<file path="config.mk">
export PLATFORM = asap7
export DESIGN_NAME = psram_arbiter_flat
export DESIGN_NICKNAME = d
export VERILOG_FILES = /design/src/rtl/psram_arbiter_pkg.sv /design/src/rtl/psram_arbiter_if.sv /design/src/rtl/psram_arbiter_rr_picker.sv /design/src/rtl/psram_arbiter.sv /design/src/flat_wrapper.sv
export SDC_FILE = /design/constraint.sdc
export NUM_CORES = 1
export LEC_CHECK = 0
export ABC_AREA = 1
export BUFFER_PORTS_ARGS = -buffer_cell BUFx3_ASAP7_75t_R
export CAP_MARGIN = 20
export CELL_PAD_IN_SITES_DETAIL_PLACEMENT = 0
export CELL_PAD_IN_SITES_GLOBAL_PLACEMENT = 1
export CORE_MARGIN = 1
export CORE_UTILIZATION = 28
export CORNER = BC
export DETAILED_ROUTE_END_ITERATION = 12
export GPL_TIMING_DRIVEN = 0
export PLACE_DENSITY_LB_ADDON = 0.1
export SYNTH_ARGS = -nofsm -noshare
export SYNTH_HDL_FRONTEND = slang
export SYNTH_SLANG_ARGS = --single-unit
</file>
<file path="constraint.sdc">
# times in ps, capacitances in fF
create_clock -name clk -period 277 [get_ports clk]
set_input_delay 55.4 -clock clk [delete_from_list [all_inputs] [get_ports clk]]
set_output_delay 55.4 -clock clk [all_outputs]
set_load 5 [all_outputs]
</file>
<file path="src/rtl/psram_arbiter_pkg.sv">
// Shared types and the round-robin search helper for the psram arbiter.
// Latency: none (types and a pure function only).
// Backpressure: not applicable.
package psram_arbiter_pkg;

    localparam int MAX_PORTS = 8;
    localparam int IDX_BITS  = $clog2(MAX_PORTS);

    // Sized for the largest supported port count so one type serves every instance.
    typedef logic [IDX_BITS-1:0] port_idx_t;

    // First set bit of req at or after last+1, wrapping modulo num.
    function automatic port_idx_t rr_first(input logic [MAX_PORTS-1:0] req,
                                           input port_idx_t            last,
                                           input int                   num);
        port_idx_t pick;
        logic      found;
        int        k;
        pick  = '0;
        found = 1'b0;
        for (int i = 1; i <= MAX_PORTS; i++) begin
            k = (int'(last) + i) % num;
            if (!found && (i <= num) && req[port_idx_t'(k)]) begin
                found = 1'b1;
                pick  = port_idx_t'(k);
            end
        end
        return pick;
    endfunction

endpackage

</file>
<file path="src/rtl/psram_arbiter_if.sv">
// Requester-side and controller-side signals of the psram arbiter.
// Latency: none (wiring only).
// Backpressure: requests are levels held until the matching ack.
interface psram_arbiter_if #(
    parameter int NUM_PORTS    = 4,
    parameter int ADDRESS_BITS = 23,
    parameter int DATA_BITS    = 16
);
    logic [NUM_PORTS-1:0]    req_rd_en;
    logic [ADDRESS_BITS-1:0] req_rd_address [NUM_PORTS];
    logic [NUM_PORTS-1:0]    req_rd_ack;
    logic [NUM_PORTS-1:0]    req_rd_valid;
    logic [DATA_BITS-1:0]    req_rd_data;
    logic [NUM_PORTS-1:0]    req_wr_en;
    logic [ADDRESS_BITS-1:0] req_wr_address [NUM_PORTS];
    logic [DATA_BITS-1:0]    req_wr_data [NUM_PORTS];
    logic [NUM_PORTS-1:0]    req_wr_ack;

    logic                    mem_rd_en;
    logic [ADDRESS_BITS-1:0] mem_rd_address;
    logic                    mem_rd_ack;
    logic [DATA_BITS-1:0]    mem_rd_data;
    logic                    mem_wr_en;
    logic [ADDRESS_BITS-1:0] mem_wr_address;
    logic [DATA_BITS-1:0]    mem_wr_data;
    logic                    mem_wr_ack;

    modport slave (
        input  req_rd_en, req_rd_address, req_wr_en, req_wr_address, req_wr_data,
        input  mem_rd_ack, mem_rd_data, mem_wr_ack,
        output req_rd_ack, req_rd_valid, req_rd_data, req_wr_ack,
        output mem_rd_en, mem_rd_address, mem_wr_en, mem_wr_address, mem_wr_data
    );

    modport master (
        output req_rd_en, req_rd_address, req_wr_en, req_wr_address, req_wr_data,
        output mem_rd_ack, mem_rd_data, mem_wr_ack,
        input  req_rd_ack, req_rd_valid, req_rd_data, req_wr_ack,
        input  mem_rd_en, mem_rd_address, mem_wr_en, mem_wr_address, mem_wr_data
    );
endinterface

</file>
<file path="src/rtl/psram_arbiter_rr_picker.sv">
// Combinational round-robin pick among requesting ports, starting after last_i.
// Latency: zero cycles.
// Backpressure: none; the pick is re-evaluated every cycle.
module rr_picker
    import psram_arbiter_pkg::*;
#(
    parameter int NUM_PORTS = 4
) (
    input  logic [NUM_PORTS-1:0] req_i,
    input  port_idx_t            last_i,
    output logic                 grant_vld_o,
    output logic [NUM_PORTS-1:0] grant_oh_o,
    output port_idx_t            grant_idx_o
);

    logic [MAX_PORTS-1:0] req_pad;

    always_comb begin
        req_pad                  = '0;
        req_pad[NUM_PORTS-1:0]   = req_i;
        grant_vld_o              = |req_i;
        grant_idx_o              = rr_first(req_pad, last_i, NUM_PORTS);
        grant_oh_o               = '0;
        for (int i = 0; i < NUM_PORTS; i++) begin
            grant_oh_o[i] = grant_vld_o && (grant_idx_o == port_idx_t'(i));
        end
    end

endmodule

</file>
<file path="src/rtl/psram_arbiter.sv">
// Shares one psram controller between NUM_PORTS read/write requesters, round-robin.
// Latency: acks combinational; read data valid READ_LATENCY+1 cycles after rd ack.
// Backpressure: requests hold until acked; only one read return is tracked at a time.
module psram_arbiter
    import psram_arbiter_pkg::*;
#(
    parameter int NUM_PORTS    = 4,
    parameter int ADDRESS_BITS = 23,
    parameter int DATA_BITS    = 16,
    parameter bit WRITE_WINS   = 1'b1,
    parameter int READ_LATENCY = 3
) (
    input  logic            clk,
    input  logic            reset_n,
    psram_arbiter_if.slave  bus,
    output logic            overlap_error
);

    localparam int SEL_BITS = $clog2(NUM_PORTS);
    localparam int CNT_BITS = $clog2(READ_LATENCY + 1);

    typedef logic [SEL_BITS-1:0] sel_t;

    logic [NUM_PORTS-1:0] req;
    logic [NUM_PORTS-1:0] is_wr;
    logic [NUM_PORTS-1:0] grant_oh;
    logic                 grant_vld;
    port_idx_t            grant_idx;
    sel_t                 sel;
    logic                 any_ack;

    port_idx_t            last_grant_q, last_grant_d;
    logic [CNT_BITS-1:0]  pend_cnt_q, pend_cnt_d;
    sel_t                 pend_port_q, pend_port_d;
    logic [NUM_PORTS-1:0] rd_vld_q, rd_vld_d;
    logic [DATA_BITS-1:0] rd_data_q, rd_data_d;
    logic                 overlap_q, overlap_d;

    always_comb begin
        for (int i = 0; i < NUM_PORTS; i++) begin
            req[i]   = bus.req_rd_en[i] | bus.req_wr_en[i];
            is_wr[i] = bus.req_wr_en[i] & (WRITE_WINS | ~bus.req_rd_en[i]);
        end
    end

    rr_picker #(.NUM_PORTS(NUM_PORTS)) u_picker (
        .req_i       (req),
        .last_i      (last_grant_q),
        .grant_vld_o (grant_vld),
        .grant_oh_o  (grant_oh),
        .grant_idx_o (grant_idx)
    );

    // With no requester the mux parks on port 0.
    assign sel = grant_vld ? sel_t'(grant_idx) : '0;

    assign bus.mem_wr_en      = grant_vld & is_wr[sel];
    assign bus.mem_rd_en      = grant_vld & ~is_wr[sel];
    assign bus.mem_rd_address = bus.req_rd_address[sel];
    assign bus.mem_wr_address = bus.req_wr_address[sel];
    assign bus.mem_wr_data    = bus.req_wr_data[sel];

    assign bus.req_rd_ack = grant_oh & {NUM_PORTS{bus.mem_rd_ack}};
    assign bus.req_wr_ack = grant_oh & {NUM_PORTS{bus.mem_wr_ack}};

    assign any_ack = grant_vld & (bus.mem_rd_ack | bus.mem_wr_ack);

    always_comb begin
        last_grant_d = any_ack ? grant_idx : last_grant_q;
        pend_cnt_d   = pend_cnt_q;
        pend_port_d  = pend_port_q;
        rd_vld_d     = '0;
        rd_data_d    = rd_data_q;
        overlap_d    = overlap_q;

        if (pend_cnt_q != '0) begin
            pend_cnt_d = pend_cnt_q - CNT_BITS'(1);
        end
        if (pend_cnt_q == CNT_BITS'(1)) begin
            rd_data_d              = bus.mem_rd_data;
            rd_vld_d[pend_port_q]  = 1'b1;
        end
        // A new read reloads the tracker; if the old one is mid-flight its return is lost.
        if (bus.mem_rd_ack) begin
            pend_cnt_d  = CNT_BITS'(READ_LATENCY);
            pend_port_d = sel;
            if (pend_cnt_q > CNT_BITS'(1)) begin
                overlap_d = 1'b1;
            end
        end
    end

    always_ff @(posedge clk or negedge reset_n) begin
        if (!reset_n) begin
            last_grant_q <= port_idx_t'(NUM_PORTS - 1);
            pend_cnt_q   <= '0;
            pend_port_q  <= '0;
            rd_vld_q     <= '0;
            rd_data_q    <= '0;
            overlap_q    <= 1'b0;
        end else begin
            last_grant_q <= last_grant_d;
            pend_cnt_q   <= pend_cnt_d;
            pend_port_q  <= pend_port_d;
            rd_vld_q     <= rd_vld_d;
            rd_data_q    <= rd_data_d;
            overlap_q    <= overlap_d;
        end
    end

    assign bus.req_rd_valid = rd_vld_q;
    assign bus.req_rd_data  = rd_data_q;
    assign overlap_error    = overlap_q;

endmodule
</file>
<file path="src/flat_wrapper.sv">
// flat-port wrapper written by rule: the top's interface ports become plain ports
module psram_arbiter_flat import psram_arbiter_pkg::*;
#(
    parameter int NUM_PORTS    = 4,
    parameter int ADDRESS_BITS = 23,
    parameter int DATA_BITS    = 16,
    parameter bit WRITE_WINS   = 1'b1,
    parameter int READ_LATENCY = 3
)
  (clk, reset_n, overlap_error, bus_req_rd_en, bus_req_rd_address, bus_req_wr_en, bus_req_wr_address, bus_req_wr_data, bus_mem_rd_ack, bus_mem_rd_data, bus_mem_wr_ack, bus_req_rd_ack, bus_req_rd_valid, bus_req_rd_data, bus_req_wr_ack, bus_mem_rd_en, bus_mem_rd_address, bus_mem_wr_en, bus_mem_wr_address, bus_mem_wr_data);
  psram_arbiter_if #(.NUM_PORTS(NUM_PORTS), .ADDRESS_BITS(ADDRESS_BITS), .DATA_BITS(DATA_BITS)) bus_i ();
  input  logic clk;
  input  logic reset_n;
  output logic overlap_error;
  input wire logic [$bits(bus_i.req_rd_en)-1:0] bus_req_rd_en;
  input wire logic [$bits(bus_i.req_rd_address)-1:0] bus_req_rd_address;
  input wire logic [$bits(bus_i.req_wr_en)-1:0] bus_req_wr_en;
  input wire logic [$bits(bus_i.req_wr_address)-1:0] bus_req_wr_address;
  input wire logic [$bits(bus_i.req_wr_data)-1:0] bus_req_wr_data;
  input wire logic [$bits(bus_i.mem_rd_ack)-1:0] bus_mem_rd_ack;
  input wire logic [$bits(bus_i.mem_rd_data)-1:0] bus_mem_rd_data;
  input wire logic [$bits(bus_i.mem_wr_ack)-1:0] bus_mem_wr_ack;
  output wire logic [$bits(bus_i.req_rd_ack)-1:0] bus_req_rd_ack;
  output wire logic [$bits(bus_i.req_rd_valid)-1:0] bus_req_rd_valid;
  output wire logic [$bits(bus_i.req_rd_data)-1:0] bus_req_rd_data;
  output wire logic [$bits(bus_i.req_wr_ack)-1:0] bus_req_wr_ack;
  output wire logic [$bits(bus_i.mem_rd_en)-1:0] bus_mem_rd_en;
  output wire logic [$bits(bus_i.mem_rd_address)-1:0] bus_mem_rd_address;
  output wire logic [$bits(bus_i.mem_wr_en)-1:0] bus_mem_wr_en;
  output wire logic [$bits(bus_i.mem_wr_address)-1:0] bus_mem_wr_address;
  output wire logic [$bits(bus_i.mem_wr_data)-1:0] bus_mem_wr_data;
  assign bus_i.req_rd_en = bus_req_rd_en;
  assign bus_i.req_rd_address = {>>{bus_req_rd_address}};
  assign bus_i.req_wr_en = bus_req_wr_en;
  assign bus_i.req_wr_address = {>>{bus_req_wr_address}};
  assign bus_i.req_wr_data = {>>{bus_req_wr_data}};
  assign bus_i.mem_rd_ack = bus_mem_rd_ack;
  assign bus_i.mem_rd_data = bus_mem_rd_data;
  assign bus_i.mem_wr_ack = bus_mem_wr_ack;
  assign bus_req_rd_ack = bus_i.req_rd_ack;
  assign bus_req_rd_valid = bus_i.req_rd_valid;
  assign bus_req_rd_data = bus_i.req_rd_data;
  assign bus_req_wr_ack = bus_i.req_wr_ack;
  assign bus_mem_rd_en = bus_i.mem_rd_en;
  assign bus_mem_rd_address = bus_i.mem_rd_address;
  assign bus_mem_wr_en = bus_i.mem_wr_en;
  assign bus_mem_wr_address = bus_i.mem_wr_address;
  assign bus_mem_wr_data = bus_i.mem_wr_data;
  psram_arbiter #(.NUM_PORTS(NUM_PORTS), .ADDRESS_BITS(ADDRESS_BITS), .DATA_BITS(DATA_BITS), .WRITE_WINS(WRITE_WINS), .READ_LATENCY(READ_LATENCY)) u_core (.clk(clk), .reset_n(reset_n), .bus(bus_i), .overlap_error(overlap_error));
endmodule
</file>
==> results of run 1 <==
per-layer routing:
metal	GRT usage (%)	part of all wire, %	up-vias
M1	-	-	3066
M2	20.8	35	3634
M3	16.1	38	520
M4	6.34	15	219
M5	7.45	12	0
M6	0	0	0
M7	0	0	-
per-stage QoR:
| step | setup TNS [ps] | setup WS (ps) | cell area [sq um] |
|---|---|---|---|
| finish | -6284 | -91.0 | 120 |
| global route | -7159 | -104 | 120 |
| CTS | -6172 | -89.3 | 118 |
| detailed placement | -5210 | -79.2 | 111 |
| global placement | -5279 | -79.0 | 111 |
| floorplan | -2060 | -31.2 | 75.8 |
flip-flops by register name (all words and copies together), names as in the netlist:
register,count
u_core.pend_port_q,2
u_core.last_grant_q,2
u_core.bus.req_rd_valid,4
u_core.bus.req_rd_data,16
u_core.pend_cnt_q,2
u_core.overlap_error,1
cell type report:
class,instances,share of cell area [%]
Inverter,44,1.75
Multi-Input combinational cell,544,47.7
Clock buffer,3,0.255
Sequential cell,27,8.52
Tie cell,27,0.984
Clock inverter,1,0.0729
Tap cell,116,2.82
Buffer,57,6.23
Timing Repair Buffer,404,31.7
cell families (layout without fill, tap and decap cells):
logic type             Yosys count  count (layout)
other                            1              27
XOR/XNOR                         1               1
buffers and inverters          102             509
flip-flops                      27              27
AND/OR/NAND/NOR                371             371
AO/OA/AOI/OAI                  172             172
timing repair:
item,CTS,global route
pin swaps,15,11
hold buffers,0,0
setup endpoints to repair,72,72
gates resized for setup,127,27
setup buffers,26,8
hold endpoints to repair,0,0
cloned,2,0
cell usage after synthesis, drive strengths merged:
master,n,area (sq um)
TIEHI,1,0.0437
INV,44,2.06
AOI211,1,0.175
DFFASRHQN,27,10.2
BUF,58,5.37
AND4,3,0.306
AND2,128,11.2
AOI21,10,1.17
NAND2,74,6.94
XOR2,1,0.175
OAI21,138,16.1
AO21,23,2.01
NOR2,34,3.03
AND3,130,11.4
NOR3,2,0.321
worst paths after layout:
check | slack (ps) | depth (start not counted) | to | from
max reg2reg | 29 | 13 | u_core.pend_port_q[1]$_DFFE_PN0P_ | u_core.last_grant_q[0]$_DFFE_PN1P_
max in group asynchronous | 225 | 1 | u_core.last_grant_q[0]$_DFFE_PN1P_ | reset_n
min | 15 | 1 | u_core.bus.req_rd_data[10]$_DFFE_PN0P_ | reset_n
max | -91 | 14 | bus_mem_wr_address[0] | u_core.last_grant_q[0]$_DFFE_PN1P_
min reg2reg | 38 | 1 | u_core.pend_cnt_q[1]$_DFFE_PN0P_ | u_core.pend_cnt_q[1]$_DFFE_PN0P_
min in group clk | 22 | 2 | u_core.bus.req_rd_data[2]$_DFFE_PN0P_ | bus_mem_rd_data[2]
==> results.sh, run 1 <==
export IMPL_fin_cells=1223
export IMPL_violations="setup timing"
export IMPL_period_share_pct=133
export IMPL_crit_path_max_incr_delay_ps=45
export IMPL_die_h_um=17.9
export IMPL_grt_max_degree=28
export IMPL_gp_congestion=0.572
export IMPL_die_w_um=17.9
export IMPL_yosysWarnings=1
export IMPL_tightest_slew_ps=68.3
export IMPL_ff_latch_area_sq_um=10.2
export IMPL_clkLatencyLatePin_ps=43
export IMPL_end_kind="output pin"
export IMPL_n_fill_cell=1419
export IMPL_fin_worst_skew_ps=3.38
export IMPL_setup_ws_ps=-91.0
export IMPL_crit_arrival_ps=313
export IMPL_hold_slack_ps=15.1
export IMPL_clockRootBuffer="BUFx4"
export IMPL_drc=0
export IMPL_numCtsBuffers=3
export IMPL_path_class="flip-flop to output pin"
export IMPL_nets=1384
export IMPL_dr_pass1_iters=4
export IMPL_ys_ff_latch=27
export IMPL_htree_levels=1
export IMPL_yosys_area_share_simple_pct=47.1
export IMPL_critPathTopFamily="buffers and inverters"
export IMPL_area_delta_synth_final_pct=70.3
export IMPL_routed_wl_m4_um=397
export IMPL_synth_compound_area_share_pct=27.6
export IMPL_grt_pass1_vias=7513
export IMPL_synth_distinct_cells=23
export IMPL_syn_inst=674
export IMPL_final_util_pct=48.5
export IMPL_drive_gt1_share_pct=61.2
export IMPL_layout_commonest_cell="BUFx3"
export IMPL_cts_sinks=27
export IMPL_synth_comb_area_leader="simple AND/OR/NAND/NOR gates"
export IMPL_finalSetupViolCount=72
export IMPL_relSlewSlack_pct=78.7
export IMPL_start_util_pct=28.5
export IMPL_syn_area_per_cell_sq_um=0.105
export IMPL_ant_nets=0
export IMPL_drtIter0Drc=73
export IMPL_status="finished, violations left"
export IMPL_dp_cells=1184
export IMPL_grt_util_all_layers_pct=10.1
export IMPL_required_ps=222
export IMPL_critPathSlowestCell="DFFASRHQNx1"
export IMPL_post_dp_hpwl_mm=2.30
export IMPL_grt_pass1_wl_mm=4.08
export IMPL_layout_common_cells="BUFx3 (351), OAI21x1 (138), AND3x1 (128)"
export IMPL_port_buffers=368
export IMPL_max_freq_ghz=2.72
export IMPL_rsz0062_at_grt="yes"
export IMPL_cts_clk_slew_worst_paths_ps=23
export IMPL_diodes=0
export IMPL_wirelength_m2_um=951
export IMPL_crit_buf_inv=6
export IMPL_synthAdderAreaFrac_pct=0
export IMPL_start_kind="flip-flop"
export IMPL_pin_count=369
export IMPL_wl_per_cell_um=2.22
export IMPL_dieArea_sq_um=319
export IMPL_netlist_area_sq_um=70.5
export IMPL_critical_path_max_fanout=10
export IMPL_core_area_sq_um=248
export IMPL_gr_total_overflow=0
export IMPL_path_cells="BUFx6f, BUFx3, OAI21x1, AOI21x1, NOR2x1, INVx1, OAI21x1, NAND2x2, BUFx3, BUFx2, AND3x1, OAI21x1, NAND2x2, BUFx3"
export IMPL_maxCapViolCount=0
export IMPL_finalHoldViolations=0
export IMPL_min_period_ps=368
export IMPL_routed_wl_m3_mm=1.03
export IMPL_hp_class="input port to async pin"
export IMPL_clock_path_buffers=2
export IMPL_wirelength_mm=2.72
export IMPL_cts_tree="done"
export IMPL_seq_area_frac_synth_pct=14.5
export IMPL_multi_input_area_sq_um=57.2
export IMPL_slew_viol_final=0
export IMPL_num_vias=7439
export IMPL_rows=58
export IMPL_vias_per_cell=6.08
export IMPL_synth_xor_area_share_pct=0.248
Power of run 1 is left out: the tool's default activity adds up to more than one toggle a clock period on the data nets, which glitch-free logic cannot reach.
==> inputs of run 2 (changes only) <==
--- a/config.mk
+++ b/config.mk
@@ -11,11 +11,13 @@
 export CELL_PAD_IN_SITES_DETAIL_PLACEMENT = 0
 export CELL_PAD_IN_SITES_GLOBAL_PLACEMENT = 1
 export CORE_MARGIN = 1
-export CORE_UTILIZATION = 28
+export CORE_UTILIZATION = 29
 export CORNER = BC
 export DETAILED_ROUTE_END_ITERATION = 12
 export GPL_TIMING_DRIVEN = 0
-export PLACE_DENSITY_LB_ADDON = 0.1
+export PLACE_DENSITY = 0.85
 export SYNTH_ARGS = -nofsm -noshare
 export SYNTH_HDL_FRONTEND = slang
+export SYNTH_HIERARCHICAL = 1
+export SYNTH_MINIMUM_KEEP_SIZE = 0
 export SYNTH_SLANG_ARGS = --single-unit
==> run 2 against run 1 <==
  * Design area shrank 2.4%
  * Maximum frequency is 5.4% lower
  * Die area decreased by 1.4%
  * The flow still finishes with violations (setup timing)
  * Count of clock-buffer cells in the layout is the same
  * Largest cell class unchanged
  * Final cell count about the same
  * Global-route usage up 0.094 points
  * Worst setup slack lost 21 ps
  * Register-to-register slack got worse by 23 ps
  * Utilization down 0.82 points
  * First-iteration DRC count shrank 36%
==> results.sh, run 2 <==
export IMPL_gp_congestion=0.567
export IMPL_ant_nets=0
export IMPL_status="finished, violations left"
export IMPL_start_util_pct=29.2
export IMPL_end_kind="output pin"
export IMPL_port_buffers=368
export IMPL_use_m3_pct=18.3
export IMPL_wirelength_mm=2.70
export IMPL_gr_total_overflow=0
export IMPL_violations="setup timing"
export IMPL_period_share_pct=140
export IMPL_dieArea_sq_um=315
export IMPL_grt_util_all_layers_pct=10.2
export IMPL_htree_levels=1
export IMPL_min_period_ps=389
export IMPL_clkLatencyLatePin_ps=42
export IMPL_n_fill_cell=1433
export IMPL_syn_area_per_cell_sq_um=0.105
export IMPL_netlist_area_sq_um=71.9
export IMPL_area_delta_synth_final_pct=63.1
export IMPL_grt_m2_usage_pct=19.9
export IMPL_layout_common_cells="BUFx3 (357), OAI21x1 (133), INVx1 (95)"
export IMPL_die_w_um=17.7
export IMPL_post_dp_hpwl_mm=2.26
export IMPL_num_vias=7540
export IMPL_grt_pass1_wl_mm=4.07
export IMPL_wl_per_cell_um=2.21
export IMPL_cts_sinks=27
export IMPL_vias_per_cell=6.16
export IMPL_tightest_slew_ps=63.3
export IMPL_rsz0062_at_grt="yes"
export IMPL_cts_clk_slew_worst_paths_ps=23
export IMPL_crit_arrival_ps=334
export IMPL_syn_inst=684
export IMPL_numCtsBuffers=3
export IMPL_drtIter0Drc=47
export IMPL_clock_path_buffers=2
export IMPL_finalSetupViolCount=72
export IMPL_diodes=0
export IMPL_hp_class="input port to async pin"
export IMPL_clockRootBuffer="BUFx4"
export IMPL_fin_worst_skew_ps=3.30
export IMPL_nets=1385
export IMPL_pre_cts_ws_ps=-95.6
export IMPL_max_freq_ghz=2.57
export IMPL_grt_pass1_vias=7517
export IMPL_slew_viol_final=0
export IMPL_die_h_um=17.7
export IMPL_grt_max_degree=28
export IMPL_pin_count=369
export IMPL_drc=0
export IMPL_start_kind="flip-flop"
export IMPL_maxCapViolCount=0
export IMPL_cts_tree="done"
export IMPL_cts_hold_buf=0
export IMPL_rows=58
export IMPL_relSlewSlack_pct=80.2
export IMPL_layout_commonest_cell="BUFx3"
export IMPL_critical_path_max_fanout=10
export IMPL_path_class="flip-flop to output pin"
export IMPL_use_m4_pct=7.79
export IMPL_busiest_layer="M2"
export IMPL_finalHoldViolations=0
export IMPL_drive_gt1_share_pct=55.8
export IMPL_dr_pass1_iters=2
export IMPL_core_area_sq_um=246
export IMPL_yosysWarnings=34
export IMPL_required_ps=222
export IMPL_largest_reg_flops=16
export IMPL_setup_ws_ps=-112
run 2: changes by cell type in the layout (fill, tap and decap cells not counted), sizes merged, moves of 14 or more:
cell	previous run	this run
AND3	130	5
NOR2	34	97
OA21	0	63
AOI21	10	70
INV	45	105
AND2	128	73
NAND2	74	23
BUF	464	450
run 2: final timing paths:
path                            slack [ps]  cells past startpoint                          startpoint                                     to
worst max-delay path                  -112                     16  u_core/last_grant_q[0]$_DFFE_PN1P_                 bus_mem_rd_address[18]
worst min-delay path                    15                      1                             reset_n  u_core/bus.req_rd_data[5]$_DFFE_PN0P_
worst max register to register           6                     13  u_core/last_grant_q[0]$_DFFE_PN1P_      u_core/pend_port_q[0]$_DFFE_PN0P_
worst min register to register          47                      2    u_core/overlap_error$_DFFE_PN0P_       u_core/overlap_error$_DFFE_PN0P_
max in group asynchronous              230                      1                             reset_n     u_core/last_grant_q[1]$_DFFE_PN1P_
min in group clk                        22                      2                  bus_mem_rd_data[1]  u_core/bus.req_rd_data[1]$_DFFE_PN0P_
run 2: routing by layer:
| layer | up-vias | wire, um |
|---|---|---|
| M3 | 584 | 1130 |
| M5 | 4 | 197 |
| M6 | 0 | 0 |
| M1 | 3015 | - |
| M7 | - | 0 |
| M4 | 195 | 455 |
| M2 | 3742 | 919 |
run 2: what timing repair did:
item	CTS	global route
setup buffers	15	3
gates resized for setup	106	13
pin swaps	10	9
endpoints found under the setup margin	73	72
cloned	8	1
run 2: layout make-up:
| cell class | instances | area (sq um) | area share, % |
|---|---|---|---|
| inverter | 104 | 4.84 | 4.13 |
| timing repair buffer | 394 | 37.5 | 31.9 |
| multi-input combinational | 499 | 52.3 | 44.6 |
| sequential | 27 | 10.2 | 8.73 |
| buffer | 53 | 7.41 | 6.32 |
| tap | 116 | 3.38 | 2.89 |
| tie | 27 | 1.18 | 1.01 |
| clock inverter | 1 | 0.102 | 0.0871 |
| clock buffer | 3 | 0.306 | 0.261 |
run 2: worst max-delay path, stage by stage, from the launching register on:
cell and delay, ps:
DFFASRHQNx1 45, INVx2 11, BUFx12f 17, BUFx6f 13, NOR2x2 9, NOR2x2 13
NAND2x2 16, OAI21x1 10, AOI21x1 16, NOR2x2 13, BUFx6f 17, NAND2x2 16
BUFx6f 21, BUFx12f 16, OAI21x1 8, OA21x2 19, BUFx6f 14
run 2: stage by stage:
stage          std cells  util [%]  hold WS (ps)  cell area, sq um  TNS (ps)
6_report            1224      47.6          15.0               117     -7445
2_1_floorplan        709         -          29.6              74.4     -2742
3_3_place_gp        1193      44.7          46.3               110     -5874
5_1_grt             1224      47.6          14.6               117     -8277
3_5_place_dp        1193      44.7          46.6               110     -5916
4_1_cts             1220      47.3          15.9               116     -7356
Power of run 2 is left out for the same reason.
==> inputs of run 3 (changes only) <==
--- a/config.mk
+++ b/config.mk
@@ -5,17 +5,17 @@
 export SDC_FILE = /design/constraint.sdc
 export NUM_CORES = 1
 export LEC_CHECK = 0
-export ABC_AREA = 1
 export BUFFER_PORTS_ARGS = -buffer_cell BUFx3_ASAP7_75t_R
 export CAP_MARGIN = 20
 export CELL_PAD_IN_SITES_DETAIL_PLACEMENT = 0
 export CELL_PAD_IN_SITES_GLOBAL_PLACEMENT = 1
 export CORE_MARGIN = 1
-export CORE_UTILIZATION = 29
+export CORE_UTILIZATION = 26
 export CORNER = BC
+export CTS_BUF_LIST = BUFx16f_ASAP7_75t_R
 export DETAILED_ROUTE_END_ITERATION = 12
 export GPL_TIMING_DRIVEN = 0
-export PLACE_DENSITY = 0.85
+export PLACE_DENSITY = 0.82
 export SYNTH_ARGS = -nofsm -noshare
 export SYNTH_HDL_FRONTEND = slang
 export SYNTH_HIERARCHICAL = 1
==> run 3 against run 2 <==
  * Clock skew down 1.5 ps
  * Worst setup slack better by 77 ps
  * Final cell count shrank 14%
  * Routed wire length fell by 3.0%
  * Synthesized area fell by 18%
  * Critical path depth is 5 lower
  * The flow still finishes with violations (setup timing)
  * Non-clock buffer count did not move
==> results.sh, run 3 <==
export IMPL_hold_slack_ps=32.2
export IMPL_pin_count=369
export IMPL_path_class="input port to output pin"
export IMPL_timing_rr_end="u_core/pend_port_q[0]$_DFFE_PN0P_"
export IMPL_die_h_um=17.1
export IMPL_fin_cells=1053
export IMPL_endpoint="bus_mem_wr_address[5]"
export IMPL_num_vias=7096
export IMPL_grt_pass1_wl_mm=3.74
export IMPL_path_cells="BUFx3, OR2x2, BUFx6f, OA211x2, AO21x2, BUFx6f, BUFx12f, AND2x2, AO21x1, OA21x2, BUFx6f"
export IMPL_syn_inst=527
export IMPL_n_fill_cell=1235
export IMPL_post_dp_hpwl_mm=2.17
export IMPL_layout_common_cells="BUFx3 (345), AO21x1 (83), AND3x1 (82)"
export IMPL_nets=1220
export IMPL_crit_path_max_incr_delay_ps=28
export IMPL_core_area_sq_um=223
export IMPL_grt_pass1_vias=6924
export IMPL_clockRootBuffer="BUFx16f"
export IMPL_die_w_um=17.1
export IMPL_dieArea_sq_um=291
export IMPL_startpoint="bus_req_wr_en[3]"
export IMPL_cts_tree="done"
export IMPL_power_density_mw_per_mm2=39500
export IMPL_wirelength_mm=2.62
export IMPL_required_ps=222
export IMPL_critical_path_max_fanout=10
export IMPL_fin_worst_skew_ps=1.76
export IMPL_gr_total_overflow=0
export IMPL_netlist_area_sq_um=59.1
export IMPL_vias_per_cell=6.74
export IMPL_max_vdd_ir_drop_uv=9880
export IMPL_clkLatencyLatePin_ps=29
export IMPL_port_buffers=368
export IMPL_critPathSlowestCell="AO21x2"
export IMPL_area_delta_synth_final_pct=75.6
export IMPL_diodes=0
export IMPL_crit_arrival_ps=257
export IMPL_dp_cells=1030
export IMPL_drc=0
export IMPL_rsz0062_at_grt="yes"
export IMPL_min_period_ps=312
export IMPL_status="finished, violations left"
export IMPL_path_depth=11
export IMPL_finalSetupViolCount=64
export IMPL_reg2reg_from="u_core/last_grant_q[0]$_DFFE_PN1P_"
export IMPL_yosysWarnings=34
export IMPL_ant_nets=0
export IMPL_layout_commonest_cell="BUFx3"
export IMPL_start_util_pct=26.5
export IMPL_drive_gt1_share_pct=65.6
export IMPL_violations="setup timing"
export IMPL_multi_input_area_sq_um=41.4
export IMPL_gp_congestion=0.625
export IMPL_syn_area_per_cell_sq_um=0.112
export IMPL_numCtsBuffers=3
export IMPL_cts_hold_buf=0
export IMPL_max_freq_ghz=3.20
export IMPL_cts_clk_slew_worst_paths_ps=9
export IMPL_cp_common_cell="BUFx6f"
export IMPL_relSlewSlack_pct=80.0
export IMPL_htree_levels=1
export IMPL_finalSetupTns_ps=-2073
export IMPL_cts_sinks=27
export IMPL_hp_class="input port to async pin"
export IMPL_maxCapViolCount=0
export IMPL_grt_max_degree=28
export IMPL_grt_util_all_layers_pct=10.4
export IMPL_dr_pass1_iters=4
export IMPL_slew_viol_final=0
export IMPL_end_kind="output pin"
export IMPL_finalHoldViolations=0
export IMPL_period_share_pct=113
export IMPL_start_kind="input port"
export IMPL_r2r_cells=9
export IMPL_rows=55
export IMPL_setup_ws_ps=-35.1
export IMPL_crit_buf_inv=5
export IMPL_ff2ff_setup_slack_ps=80
export IMPL_clock_path_buffers=2
export IMPL_p_leak_nw=69.9
export IMPL_wl_per_cell_um=2.49
export IMPL_largest_reg_flops=16
export IMPL_critPathTopFamily="compound AO/OA/AOI/OAI gates"
export IMPL_tightest_slew_ps=63.9
export IMPL_drtIter0Drc=128
export IMPL_ff_latch_area_sq_um=10.2
## run 3: timing repair
action,in CTS,in global routing
cloned,3,0
endpoints found under the hold margin,0,0
setup buffers,14,2
setup endpoints to repair,64,64
pin swaps,6,1
gates resized for setup,136,15
## run 3: power breakdown
group | switching (mW) | internal (mW) | leakage [nW]
registers | 0.0160 | 0.172 | 3.11
clock network | 0.0513 | 0.0999 | 0.995
logic | 1.70 | 2.05 | 65.8
total | 1.77 | 2.32 | 69.9
## run 3: worst min-delay path by stage
stage                                            startpoint                                      to
after global placement    u_core/pend_port_q[1]$_DFFE_PN0P_    u_core/bus.req_rd_valid[1]$_DFF_PN0_
after detailed placement  u_core/pend_port_q[1]$_DFFE_PN0P_    u_core/bus.req_rd_valid[1]$_DFF_PN0_
after CTS                                           reset_n  u_core/bus.req_rd_data[12]$_DFFE_PN0P_
after floorplan                                     reset_n      u_core/last_grant_q[0]$_DFFE_PN1P_
final                                               reset_n  u_core/bus.req_rd_data[12]$_DFFE_PN0P_
after global routing                                reset_n  u_core/bus.req_rd_data[12]$_DFFE_PN0P_
## run 3: layout make-up
| type | count | area share (%) |
|---|---|---|
| clock buffers | 3 | 0.928 |
| well taps | 110 | 3.09 |
| tie cells | 27 | 1.14 |
| plain buffers | 60 | 7.62 |
| multi-input cells | 402 | 39.9 |
| repair buffers | 387 | 35.6 |
| flip-flops and latches | 27 | 9.87 |
| inverters | 36 | 1.73 |
| clock inverters | 1 | 0.0422 |
## run 3: stage by stage
stage	total power, mW	util [%]	setup slack [ps]	area (sq um)
floorplan	2.51	-	-1.15	60.3
global placement	3.41	42.9	-46.1	95.7
detailed placement	3.40	42.9	-44.4	95.7
CTS	4.07	46.2	-34.5	103
global route	4.22	46.5	-44.2	104
finish	4.10	46.5	-35.1	104
## run 3: metal layers
metal | global-route usage [%] | wire (um) | vias up
M1 | - | - | 2743
M2 | 20.1 | 856 | 3563
M3 | 18.8 | 1080 | 592
M4 | 8.01 | 460 | 196
M5 | 4.58 | 228 | 2
M6 | 0 | 0 | 0
M7 | 0 | 0 | -
Power figures use the tool's default switching activity.
